**config.mk**
```make
export PLATFORM = ihp-sg13g2
export DESIGN_NAME = serial_in_parallel_out_deserializer
export DESIGN_NICKNAME = d
export VERILOG_FILES = /design/src/rtl/serial_in_parallel_out_deserializer_pkg.sv /design/src/rtl/serial_in_parallel_out_deserializer_word_fifo2.sv /design/src/rtl/serial_in_parallel_out_deserializer.sv
export SDC_FILE = /design/constraint.sdc
export NUM_CORES = 1
export LEC_CHECK = 0
export BUFFER_PORTS_ARGS = -buffer_cell sg13g2_buf_2
export CELL_PAD_IN_SITES_DETAIL_PLACEMENT = 2
export CELL_PAD_IN_SITES_GLOBAL_PLACEMENT = 2
export CORE_MARGIN = 20
export CORE_UTILIZATION = 41
export CTS_CLUSTER_DIAMETER = 120
export DETAILED_ROUTE_END_ITERATION = 10
export PLACE_DENSITY = 0.79
export SLEW_MARGIN = 20
export SYNTH_ARGS = -nofsm -noshare
export SYNTH_HDL_FRONTEND = slang
export SYNTH_SLANG_ARGS = --single-unit
```
**constraint.sdc**
```tcl
create_clock -name C -period 1.85 [get_ports C]
set_clock_uncertainty 0.15 [all_clocks]
set_input_delay 0.185 -clock C [delete_from_list [all_inputs] [get_ports C]]
set_output_delay 0.185 -clock C [all_outputs]
set_load 0.05 [all_outputs]
```
**src/rtl/serial_in_parallel_out_deserializer_pkg.sv**
```systemverilog
// Shared constants and helpers for the serial-in / parallel-out deserializer.
// Holds the default word width, the output buffer depth and a clog2 helper.
package serial_in_parallel_out_deserializer_pkg;

    localparam int DEFAULT_WIDTH = 8;
    localparam int BUF_DEPTH     = 2;

    function automatic int clog2(input int value);
        int result;
        result = 0;
        for (int i = 0; i < 32; i++) begin
            if ((1 << i) < value) begin
                result = i + 1;
            end
        end
        return result;
    endfunction

endpackage

```
**src/rtl/serial_in_parallel_out_deserializer_word_fifo2.sv**
```systemverilog
// Purpose: two-entry word FIFO; dout always presents the head entry.
// Latency: a push into an empty FIFO is visible on dout/valid right after the edge.
// Backpressure: push while full without a pop is dropped; push+pop is accepted at any occupancy.
module word_fifo2
    import serial_in_parallel_out_deserializer_pkg::*;
#(
    parameter int WIDTH = DEFAULT_WIDTH
) (
    input  logic             C,
    input  logic             R,
    input  logic             push,
    input  logic [WIDTH-1:0] din,
    input  logic             pop,
    output logic [WIDTH-1:0] dout,
    output logic             valid,
    output logic             full
);

    logic [WIDTH-1:0] head_q, head_d;
    logic [WIDTH-1:0] tail_q, tail_d;
    logic [1:0]       count_q, count_d;
    logic             pop_ok;

    assign pop_ok = pop & (count_q != 2'd0);

    always_comb begin
        head_d  = head_q;
        tail_d  = tail_q;
        count_d = count_q;
        case (count_q)
            2'd0: begin
                if (push) begin
                    head_d  = din;
                    count_d = 2'd1;
                end
            end
            2'd1: begin
                if (push && pop_ok) begin
                    head_d = din;
                end else if (push) begin
                    tail_d  = din;
                    count_d = 2'd2;
                end else if (pop_ok) begin
                    count_d = 2'd0;
                end
            end
            2'd2: begin
                // Full: a push is only taken when the head leaves on the same edge.
                if (pop_ok) begin
                    head_d = tail_q;
                    if (push) begin
                        tail_d = din;
                    end else begin
                        count_d = 2'd1;
                    end
                end
            end
            default: begin
                count_d = 2'd0;
            end
        endcase
    end

    always_ff @(posedge C) begin
        if (R) begin
            head_q  <= '0;
            tail_q  <= '0;
            count_q <= 2'd0;
        end else begin
            head_q  <= head_d;
            tail_q  <= tail_d;
            count_q <= count_d;
        end
    end

    assign dout  = head_q;
    assign valid = (count_q != 2'd0);
    assign full  = (count_q == 2'(BUF_DEPTH));

endmodule

```
**src/rtl/serial_in_parallel_out_deserializer.sv**
```systemverilog
// Purpose: reassembles an MSB-first, SE-qualified serial stream into WIDTH-bit words.
// Latency: word visible on DOUT/DVALID right after the edge that samples its last bit.
// Backpressure: 2-entry buffer with DVALID/DREADY; a word arriving when full is dropped and OVF sticks.
module serial_in_parallel_out_deserializer
    import serial_in_parallel_out_deserializer_pkg::*;
#(
    parameter int WIDTH = DEFAULT_WIDTH
) (
    input  logic             C,
    input  logic             R,
    input  logic             SI,
    input  logic             SE,
    input  logic             SYNC,
    output logic [WIDTH-1:0] DOUT,
    output logic             DVALID,
    input  logic             DREADY,
    output logic             BUSY,
    output logic             FERR,
    output logic             OVF
);

    localparam int             CW       = clog2(WIDTH);
    localparam logic [CW-1:0]  CNT_LAST = CW'(WIDTH - 1);
    localparam logic [CW-1:0]  CNT_ONE  = CW'(1);

    // The oldest bit is never read back once shifted past WIDTH-1 positions,
    // so only the low WIDTH-1 bits of the shift register are kept.
    logic [WIDTH-2:0] sreg_q, sreg_d;
    logic [CW-1:0]    cnt_q, cnt_d;
    logic             busy_q;
    logic             ferr_q, ferr_d;
    logic             ovf_q, ovf_d;

    logic [WIDTH-1:0] shift_word;
    logic             word_push;
    logic             fifo_full;

    assign shift_word = {sreg_q, SI};

    always_comb begin
        sreg_d    = sreg_q;
        cnt_d     = cnt_q;
        ferr_d    = 1'b0;
        word_push = 1'b0;
        if (SE) begin
            if (SYNC) begin
                // Realign: this bit is a new MSB; any partial word is abandoned.
                sreg_d    = '0;
                sreg_d[0] = SI;
                cnt_d     = CNT_ONE;
                ferr_d    = (cnt_q != '0);
            end else begin
                sreg_d = shift_word[WIDTH-2:0];
                if (cnt_q == CNT_LAST) begin
                    word_push = 1'b1;
                    cnt_d     = '0;
                end else begin
                    cnt_d = cnt_q + CNT_ONE;
                end
            end
        end
    end

    assign ovf_d = ovf_q | (word_push & fifo_full & ~DREADY);

    always_ff @(posedge C) begin
        if (R) begin
            sreg_q <= '0;
            cnt_q  <= '0;
            busy_q <= 1'b0;
            ferr_q <= 1'b0;
            ovf_q  <= 1'b0;
        end else begin
            sreg_q <= sreg_d;
            cnt_q  <= cnt_d;
            busy_q <= (cnt_d != '0);
            ferr_q <= ferr_d;
            ovf_q  <= ovf_d;
        end
    end

    word_fifo2 #(
        .WIDTH (WIDTH)
    ) u_word_fifo2 (
        .C     (C),
        .R     (R),
        .push  (word_push),
        .din   (shift_word),
        .pop   (DREADY),
        .dout  (DOUT),
        .valid (DVALID),
        .full  (fifo_full)
    );

    assign BUSY = busy_q;
    assign FERR = ferr_q;
    assign OVF  = ovf_q;

endmodule
```
# Yosys cells after proc, flatten, opt, wreduce, memory -nomap -nowiden
# Cells that the tools add are included.
# word_totals
memories,0
latchBits,0
inputBits,6
word_cells,58
out_inout_bits,12
reg_bits,60
rom_bits,0
ram_bits,0
# op_classes
multipliers,0
div,0
bitwise,7
addsub,1
reduce_logical,11
order_cmp,0
shifts,0
eq_ne,9
mux,22
# op_table
cell,count
$mux W32,3
$reduce_bool A32 Y1,2
$mux W8,6
$add A32 B1 Y32 const B,1
$eq A32 B3 Y1 const B,1
$pmux W8 S3,1
$pmux W8 S2,1
$mux W2,6
$mux W7,1
$ne A2 B1 Y1 const B,3
$pmux W2 S3,1
$reduce_and A5 Y1,1
$ne A2 B2 Y1 const B,2
$reduce_and A4 Y1,1
$reduce_bool A2 Y1,2
$and A1 B1 Y1,3
$mux W1,3
$ne A3 B1 Y1 const B,1
$not A1 Y1,3
$reduce_and A3 Y1,1
$reduce_bool A3 Y1,1
$reduce_or A3 Y1,1
$eq A2 B1 Y1 const B,1
$eq A2 B2 Y1 const B,1
other kinds (3),3

# Longest topological paths before layout
# Gate-level depths: netlist (run 1).
# depth
depth_word,7
depth_mapped,9
depth_no_buf,7

# By module
# From an unflattened synthesis (run 1), not the netlist that was laid out.
# unflattened
cells_unflattened,342
hier_area_um2,5923.9
# by_module_without_submodules
module,seq_area_each_um2,instances,area_each_um2,cells_each
serial_in_parallel_out_deserializer,2057.5,1,4035.2,240
word_fifo2,881.8,1,1888.7,102

# Worst setup path before layout (run 1)
# Ideal clock, no wire load.
# synth_timing
path_kind,register to register
start,register cnt_q[3]
end,register busy_q (netlist: BUSY)
path_stages_with_launch,8
required_ns,1.579
path_buffers,0
arrival_time_ns,1.327
path_slack_ns,0.252
period_less_slack_ns,1.598
setup_ns,0.121
cell_sequence,dfrbpq_1 -> nand4_1 -> nor4_2 -> nand4_1 -> xnor2_1 -> and2_1 -> nor4_2 -> o21ai_1
# synth_via
elab_chain_len,5
elab_cells_between_ends,6
cone_classes,add/sub: 1; eq/ne: 1; mux: 3; reduce/logical: 1
# synth_lines
element,line_no,text
start: declaration,serial_in_parallel_out_deserializer.sv:29,"logic [CW-1:0] cnt_q, cnt_d;"
start signal: assignment,serial_in_parallel_out_deserializer.sv:75,cnt_q <= cnt_d;
$add A32 B1 Y32 / $eq A32 B3 Y1 (equally long branches),"serial_in_parallel_out_deserializer.sv:58, serial_in_parallel_out_deserializer.sv:54",
$mux W32,serial_in_parallel_out_deserializer.sv:54,if (cnt_q == CNT_LAST) begin
$mux W32,serial_in_parallel_out_deserializer.sv:46,if (SYNC) begin
$mux W32 (*),serial_in_parallel_out_deserializer.sv:45,if (SE) begin
$reduce_bool A32 Y1 (*),serial_in_parallel_out_deserializer.sv:76,busy_q <= (cnt_d != '0);
end signal: assignment,serial_in_parallel_out_deserializer.sv:76,
end: declaration,serial_in_parallel_out_deserializer.sv:30,logic busy_q;
# Mark *: on every way between the ends. The rest lies on a longest branch, timed or not.
# A chain may end at the register's enable or synchronous reset.

# Final worst setup path (run 1)
# layout_timing
start,input SE
end,register cnt_q[27]
# layout_via
elab_chain_len,1
# layout_lines
element,line_no,text
start: declaration,serial_in_parallel_out_deserializer.sv:12,"input logic SE,"
$mux W32,serial_in_parallel_out_deserializer.sv:45,
# Every way passes these cells.

==> results of run 1 <==
## cell usage after synthesis, types with 4 or more instances
cell type	n
a22oi_1	7
xnor2_1	7
nand2b_1	8
nand3_1	12
nor3_1	11
a221oi_1	8
a21oi_1	24
nand4_1	11
inv_1	22
nand3b_1	9
nand2_1	42
xor2_1	21
or2_1	11
nor2_1	40
o21ai_1	16
dfrbpq_1	60
nor4_1	4
and2_1	5
buf_1	9
## worst reg2reg max path: stages (launching register included)
cell and delay [ns]:
dfrbpq_1 0.22, nor4_2 0.23, nand4_1 0.19, or4_1 0.27, nand2b_1 0.12, a21oi_1 0.11, a21oi_2 0.12, a221oi_1 0.17
## kinds of logic (layout without fill, tap and decap cells)
group,Yosys count,in the layout,synth area share (%)
buf+inv,34,101,3.93
other cells,1,60,0.126
flops,60,60,51.0
simple gates,171,171,26.8
mux,2,2,0.629
xor+xnor,28,28,7.05
compound gates,59,59,10.5
## metal layers
metal	share of wire (%)	routed length, um	up-vias	global-route usage [%]
Metal1	-	-	1446	-
Metal2	52	6000	1183	15.9
Metal3	47	5410	27	10.9
Metal4	0.83	96	0	0
Metal5	0	0	-	0
## registers in the layout, indices dropped and copies added (netlist names)
register / count
FERR: 1
sreg_q: 7
u_word_fifo2.dout: 8
OVF: 1
u_word_fifo2.count_q: 2
cnt_q: 32
u_word_fifo2.tail_q: 8
BUSY: 1
## through the flow
step | cells | instance area (um^2)
final | 481 | 7030
after global routing | 481 | 7030
after CTS | 479 | 7000
after detailed placement | 453 | 6490
after global placement | 453 | 6490
after floorplan | 414 | 6200
## worst paths after layout
kind | from | end | cells after the start | slack (ns)
max reg2reg | cnt_q[25]$_SDFF_PP0_ | u_word_fifo2.dout[6]$_SDFFE_PP0P_ | 7 | 0.11
min | SYNC | cnt_q[3]$_SDFF_PP0_ | 3 | 0.01
min reg2reg | u_word_fifo2.tail_q[2]$_SDFFE_PP0P_ | u_word_fifo2.tail_q[2]$_SDFFE_PP0P_ | 2 | 0.15
max | SE | cnt_q[27]$_SDFF_PP0_ | 10 | 0.11
## power groups by stage
stage	clock network (W)	logic (W)	registers (W)
finish	0.00104	0.0000828	0.00176
CTS	0.00107	0.0000811	0.00176
global placement	0	0.0000724	0.00178
floorplan	0	0.0000477	0.00179
global route	0.00112	0.0000953	0.00176
detailed placement	0	0.0000738	0.00178
## cell type report
cell class | instances | area (um^2)
clock buffers | 17 | 392
clock inverters | 4 | 21.8
fillers | 861 | 6360
inverters | 22 | 120
multi-input cells | 260 | 2620
flip-flops and latches | 60 | 2940
tie cells | 60 | 435
repair buffers | 58 | 503
## repair_timing
action / CTS / global route
endpoints found under the hold margin: 8 / 0
endpoints found under the setup margin: 8 / 14
resized for setup: 1 / 3
setup buffers: 0 / 2
hold buffers: 5 / 0
pin swaps: 0 / 3
==> results.py, run 1 <==
metrics = {
    "yosys": {
        "synth_warnings": 1,
        "yosysUniqueCellTypes": 34,
        "synthTopCellsByArea": "dfrbpq_1, nand2_1, xor2_1, nor2_1, a21oi_1",
        "synth_top_area_share_pct": 51.0,
        "yosysTopAreaCell": "dfrbpq_1",
        "synthCells": 355,
        "syn_area_um2": 5770,
        "synth_ff_type": "dfrbpq_1",
        "synth_area_per_cell_um2": 16.2,
        "synth-seq-cells": 60,
        "ys_seq_area_share_pct": 51.0,
    },
    "timing": {
        "fin_crit_sh_pct": 94.3,
        "drv_slew": 0,
        "clock.fmax_ghz": 0.573,
        "fin_ws_ns": 0.105,
        "setup-tns-final_ns": 0,
        "relSlewSlack_pct": 90.0,
        "setup_viol": 0,
        "hold_viol_final": 0,
        "whs_ns": 0.0105,
        "rsz0062_at_grt": "true",
        "min_period_ns": 1.74,
        "drv_fanout": 1,
        "worstMarginPinSlew_ns": 0.251,
    },
    "die": {
        "num_tap_cells": 0,
        "core_um2": 13400,
        "fp.dieH_um": 159,
        "start_util_pct": 43.1,
        "io_pins": 18,
        "rows": 30,
        "dieArea_um2": 25200,
        "die_x_um": 159,
    },
    "placement": {
        "numPortBuffers": 17,
        "hpwl_um": 8730,
        "place_ws_ns": -0.0680,
        "gp_congestion": 0.488,
    },
    "worst_setup_path": {
        "crit_family": "simple AND/OR/NAND/NOR gates",
        "crit_path_end_kind": "flip-flop",
        "crit_fanout": 8,
        "crit_buf_inv": 3,
        "critPathArrivalTime_ns": 1.80,
        "critPathSlowestCell": "dlygate4sd3_1",
        "start_kind": "primary input",
        "crit_chain": "dlygate4sd3_1 > buf_2 > nand4_1 > nor4_2 > buf_1 > nand2_2 > nor2_2 > nand4_1 > or2_1 > a21oi_2",
        "worst_path_largest_cell_delay_ns": 0.34,
        "path_common_cell": "nand4_1",
        "critPathKind": "primary input to flip-flop",
        "worstPathRequired_ns": 1.91,
    },
    "run": {
        "drv_cap": 0,
    },
    "cells_and_area": {
        "final_layout_size_suffix_gt1_share_pct": 10.4,
        "utilization_pct": 52.5,
        "final_cell_mix": "dfrbpq_1, tiehi, nand2_1, nor2_1, buf_1",
        "area_growth_pct": 21.9,
        "antenna_cells": 0,
        "nNetsFinal": 485,
    },
    "worst_hold_path": {
        "hp-class": "primary input to flip-flop",
    },
    "cts": {
        "clock-sinks": 60,
        "cts_tree": "built",
        "htreeDepth": 4,
        "clk_latency_ns": 0.34,
        "clock_path_buffers": 2,
        "clkTransAtPathRegs_ns": 0.03,
        "root_buffer": "buf_4",
        "cts_buffers": 17,
    },
    "drt": {
        "drt_iter0_markers": 96,
        "via_count": 2656,
        "wl_um": 11500,
        "ant_nets": 0,
        "viasPerCell": 5.52,
        "dr.pass1.iters": 4,
        "routedWlPerCell_um": 23.9,
        "post-route-drc-count": 0,
    },
    "global_route": {
        "antenna_found_initial": 0,
        "grt_max_degree": 17,
        "grt_first_pass_wirelength_um": 19000,
        "grt_pass1_vias": 3038,
        "grt_usage_pct": 6.56,
        "grt-ovfl-total": 0,
    },
    "pwr": {
        "p_leak_nw": 417,
        "p_sw_w": 0.000444,
        "total_power_w": 0.00289,
        "power_frac_seq_pct": 61.1,
        "cellInternalPower_w": 0.00244,
        "p_per_area_nw_per_um2": 411,
        "vdd_drop_max_v": 0.00454,
        "swShare_pct": 15.4,
        "power_frac_comb_pct": 2.9,
        "clkPwrFrac_pct": 36.1,
    },
    "run_status": {
        "violations": "fanout limit",
        "status": "complete, but fails checks",
    },
}
(Power assumes the default switching activity.)
==> run 2: changes to the inputs <==
REMOVE_ABC_BUFFERS = 1   (was not set)
==> results.py, run 2 (synthesis gave the netlist of run 1 again) <==
metrics = {
    "timing": {
        "setup-tns-final_ns": 0,
        "rsz0062_at_grt": "false",
        "fin_crit_sh_pct": 92.6,
        "drv_fanout": 1,
        "whs_ns": 0.0293,
        "fin_ws_ns": 0.136,
        "clock.fmax_ghz": 0.583,
        "min_period_ns": 1.71,
        "worstMarginPinSlew_ns": 0.249,
        "drv_slew": 0,
        "hold_viol_final": 0,
        "relSlewSlack_pct": 90.1,
        "setup_viol": 0,
    },
    "global_route": {
        "grt-ovfl-total": 0,
        "grt_first_pass_wirelength_um": 18700,
        "grt_pass1_vias": 2988,
        "grt_usage_pct": 6.43,
        "antenna_found_initial": 0,
        "grt_max_degree": 17,
    },
    "placement": {
        "hpwl_um": 8780,
        "place_inst": 449,
        "numPortBuffers": 17,
        "gp_congestion": 0.487,
        "place_ws_ns": 0.0373,
    },
    "cts": {
        "clkTransAtPathRegs_ns": 0.03,
        "clock_path_buffers": 2,
        "clk_latency_ns": 0.33,
        "htreeDepth": 4,
        "root_buffer": "buf_4",
        "cts_tree": "built",
        "cts_buffers": 17,
        "clock-sinks": 60,
    },
    "worst_setup_path": {
        "critPathArrivalTime_ns": 1.77,
        "crit_start": "cnt_q[2]$_SDFF_PP0_",
        "crit_path_end_kind": "flip-flop",
        "start_kind": "flip-flop",
        "r2r-start": "cnt_q[2]$_SDFF_PP0_",
        "crit_fanout": 6,
        "worstPathRequired_ns": 1.90,
        "critPathKind": "flip-flop to flip-flop",
    },
    "die": {
        "fp.dieH_um": 159,
        "io_pins": 18,
        "die_x_um": 159,
        "rows": 30,
        "start_util_pct": 43.1,
        "dieArea_um2": 25200,
        "core_um2": 13400,
        "num_tap_cells": 0,
    },
    "drt": {
        "drt_iter0_markers": 95,
        "via_count": 2693,
        "dr.pass1.iters": 5,
        "ant_nets": 0,
        "routedWlPerCell_um": 24.2,
        "post-route-drc-count": 0,
        "wl_um": 11500,
        "viasPerCell": 5.65,
    },
    "run_status": {
        "violations": "fanout limit",
        "status": "complete, but fails checks",
    },
    "worst_hold_path": {
        "hp-class": "primary input to flip-flop",
        "min_from": "SE",
    },
    "cells_and_area": {
        "largest_register": "cnt_q",
        "nNetsFinal": 481,
        "antenna_cells": 0,
        "final_layout_size_suffix_gt1_share_pct": 10.7,
        "largest_reg_flops": 32,
        "utilization_pct": 52.3,
        "final_cell_mix": "dfrbpq_1, tiehi, nand2_1, nor2_1, buf_1",
        "multiInputGateArea_um2": 2630,
        "area_growth_pct": 21.5,
        "fin_cells": 477,
        "register_area_um2": 2940,
        "fillCellCount": 863,
    },
    "pwr": {
        "vdd_drop_max_v": 0.00843,
        "p_per_area_nw_per_um2": 411,
        "p_leak_nw": 417,
    },
    "run": {
        "drv_cap": 0,
    },
}
## run 2: changes by cell type in the layout (fill, tap and decap cells not counted), sizes merged
cell / before / now
buf: 70 / 67
dlygate4sd3: 5 / 4
## run 2: final timing paths
| path | slack (ns) | cells past startpoint | end |
|---|---|---|---|
| worst max-delay path | 0.14 | 9 | cnt_q[27]$_SDFF_PP0_ |
| worst min-delay path | 0.03 | 4 | FERR$_SDFF_PP0_ |
| worst max register to register | 0.14 | 9 | cnt_q[27]$_SDFF_PP0_ |
| worst min register to register | 0.15 | 2 | OVF$_SDFF_PP0_ |
## run 2: power breakdown
| part | internal [W] | switching (W) |
|---|---|---|
| clock network | 0.000657 | 0.000381 |
| logic | 0.0000228 | 0.0000586 |
| registers | 0.00176 | 0.00000221 |
## run 2: cell type report
class,instances,area share (%)
Sequential cell,60,41.9
Multi-Input combinational cell,260,37.6
Timing Repair Buffer,54,6.68
Tie cell,60,6.21
Clock buffer,17,5.59
Inverter,22,1.71
Clock inverter,4,0.311
## run 2: stage by stage
stage / power, W / instance area [um^2]
after floorplan: 0.00182 / 6090
after global placement: 0.00186 / 6470
after detailed placement: 0.00186 / 6470
after CTS: 0.00291 / 6950
after global routing: 0.00297 / 7010
final: 0.00288 / 7010
## run 2: repair_timing
item | CTS | global route
gates resized for setup | 0 | 5
setup buffers | 0 | 3
setup endpoints to repair | 0 | 10
hold buffers | 4 | 0
endpoints found under the hold margin | 4 | 0
## run 2: metal layers
metal	routed length, um	track usage (%)	vias to the layer above	part of all wire (%)
Metal1	-	-	1439	-
Metal2	6180	15.9	1228	54
Metal3	5190	10.4	23	45
Metal4	137	0	3	1.2
Metal5	16	0	-	0.14
## run 2: worst max-delay path, cell delays in order, from the launching register on
cell      delay, ns
dfrbpq_1       0.23
nand4_1        0.23
nor4_2         0.12
buf_2          0.13
buf_1          0.11
nand2_2        0.12
nor2_2         0.11
nand4_1        0.17
or2_1          0.15
a21oi_2        0.07
==> run 3: changes to the inputs <==
CORE_UTILIZATION = 44   (was 41)
PLACE_DENSITY = 0.85   (was 0.79)
clock period = 2 ns   (was 1.85 ns; I/O delays follow)
==> results.py, run 3 (synthesis gave the netlist of run 1 again) <==
metrics = {
    "run_status": {
        "status": "complete, but fails checks",
        "violations": "fanout limit",
    },
    "drt": {
        "via_count": 2700,
        "dr_wl_metal3_um": 5190,
        "post-route-drc-count": 0,
        "viasPerCell": 5.82,
        "wl_metal2_um": 6850,
        "ant_nets": 0,
        "wl_um": 12200,
        "routedWlPerCell_um": 26.2,
        "dr.pass1.iters": 4,
        "drt_iter0_markers": 160,
        "routed-wl-metal4_um": 123,
    },
    "cts": {
        "cts_setup_buffers": 0,
        "clkTransAtPathRegs_ns": 0.03,
        "cts_buffers": 17,
        "clock_path_buffers": 2,
        "cts_tree": "built",
        "htreeDepth": 4,
        "clock-sinks": 60,
        "clk_latency_ns": 0.34,
        "root_buffer": "buf_4",
    },
    "timing": {
        "setup-tns-final_ns": 0,
        "setup_viol": 0,
        "drv_slew": 0,
        "fin_crit_sh_pct": 91.9,
        "fin_ws_ns": 0.161,
        "rsz0062_at_grt": "false",
        "worstMarginPinSlew_ns": 0.356,
        "hold_viol_final": 0,
        "relSlewSlack_pct": 85.8,
        "drv_fanout": 1,
        "clock.fmax_ghz": 0.544,
        "min_period_ns": 1.84,
    },
    "placement": {
        "numPortBuffers": 17,
        "hpwl_um": 8840,
        "post_dp_cell_area_um2": 6400,
        "place_ws_ns": 0.0642,
        "gp_congestion": 0.465,
    },
    "die": {
        "io_pins": 18,
        "rows": 29,
        "start_util_pct": 46.1,
        "fp.dieH_um": 154,
        "core_um2": 12500,
        "num_tap_cells": 0,
        "dieArea_um2": 23900,
        "die_x_um": 154,
    },
    "global_route": {
        "grt_usage_pct": 7.34,
        "grt_max_degree": 17,
        "grt_pass1_vias": 2967,
        "grt_first_pass_wirelength_um": 19600,
        "grt-ovfl-total": 0,
        "antenna_found_initial": 0,
    },
    "cells_and_area": {
        "antenna_cells": 0,
        "final_cell_mix": "dfrbpq_1, tiehi, nand2_1, nor2_1, inv_1",
        "area_growth_pct": 19.1,
        "final_layout_size_suffix_gt1_share_pct": 9.91,
        "fillCellCount": 801,
        "largest_register": "cnt_q",
        "finalInstanceArea_um2": 6870,
        "nNetsFinal": 468,
        "largest_reg_flops": 32,
    },
    "worst_setup_path": {
        "critPathKind": "flip-flop to flip-flop",
        "start_kind": "flip-flop",
        "crit_fanout": 8,
        "critPathArrivalTime_ns": 1.89,
        "worstPathRequired_ns": 2.05,
        "crit_path_end_kind": "flip-flop",
    },
    "worst_hold_path": {
        "hp-class": "primary input to flip-flop",
    },
    "pwr": {
        "p_leak_nw": 370,
        "p_per_area_nw_per_um2": 389,
        "vdd_drop_max_v": 0.00473,
    },
    "run": {
        "drv_cap": 0,
    },
}
==> run 3: final timing paths <==
check | depth (start not counted) | from | slack (ns) | endpoint
worst max-delay path | 7 | cnt_q[0]$_SDFF_PP0_ | 0.16 | cnt_q[30]$_SDFF_PP0_
worst max register to register | 7 | cnt_q[0]$_SDFF_PP0_ | 0.16 | cnt_q[30]$_SDFF_PP0_
worst min-delay path | 3 | R | 0.005 | cnt_q[23]$_SDFF_PP0_
worst min register to register | 2 | u_word_fifo2.tail_q[1]$_SDFFE_PP0P_ | 0.15 | u_word_fifo2.tail_q[1]$_SDFFE_PP0P_
==> run 3: cell type report <==
| cell class | count | area, um^2 | area share [%] |
|---|---|---|---|
| Tie cell | 60 | 435 | 6.34 |
| Clock inverter | 4 | 21.8 | 0.317 |
| Multi-Input combinational cell | 260 | 2610 | 37.9 |
| Timing Repair Buffer | 41 | 357 | 5.20 |
| Inverter | 22 | 120 | 1.74 |
| Sequential cell | 60 | 2940 | 42.8 |
| Clock buffer | 17 | 392 | 5.70 |
==> run 3: timing repair <==
item                                    in CTS  in global routing
resized for setup                            0                  1
endpoints found under the setup margin       0                 14
hold buffers                                 2                  1
endpoints found under the hold margin        3                  1
==> run 3: worst max-delay path, stage by stage (launching register included) <==
cell      delay, ns
dfrbpq_1       0.27
nand4_1        0.20
nor4_2         0.35
nand2_2        0.20
nor3_1         0.19
nand3_1        0.14
xor2_1         0.12
nor2_1         0.08
==> run 3: through the flow <==
stage / hold WS, ns / util, % / power (W) / instances
2_1_floorplan: 0.103 / - / 0.00169 / 402
3_3_place_gp: 0.137 / 51.1 / 0.00172 / 440
3_5_place_dp: 0.145 / 51.1 / 0.00172 / 440
4_1_cts: 0.00350 / 54.7 / 0.00269 / 463
5_1_grt: 0.00826 / 54.9 / 0.00276 / 464
6_report: 0.00503 / 54.9 / 0.00267 / 464
==> run 3: per-layer routing <==
metal,global-route usage [%],vias up,part of all wire (%)
Metal5,0,-,0.090
Metal4,0,2,1.0
Metal3,11.2,38,43
Metal1,-,1416,-
Metal2,19.1,1244,56
==> run 3: power breakdown <==
| part | internal (W) | switching (W) |
|---|---|---|
| Clock | 0.000608 | 0.000357 |
| Combinational | 0.0000206 | 0.0000536 |
| Sequential | 0.00163 | 0.00000452 |
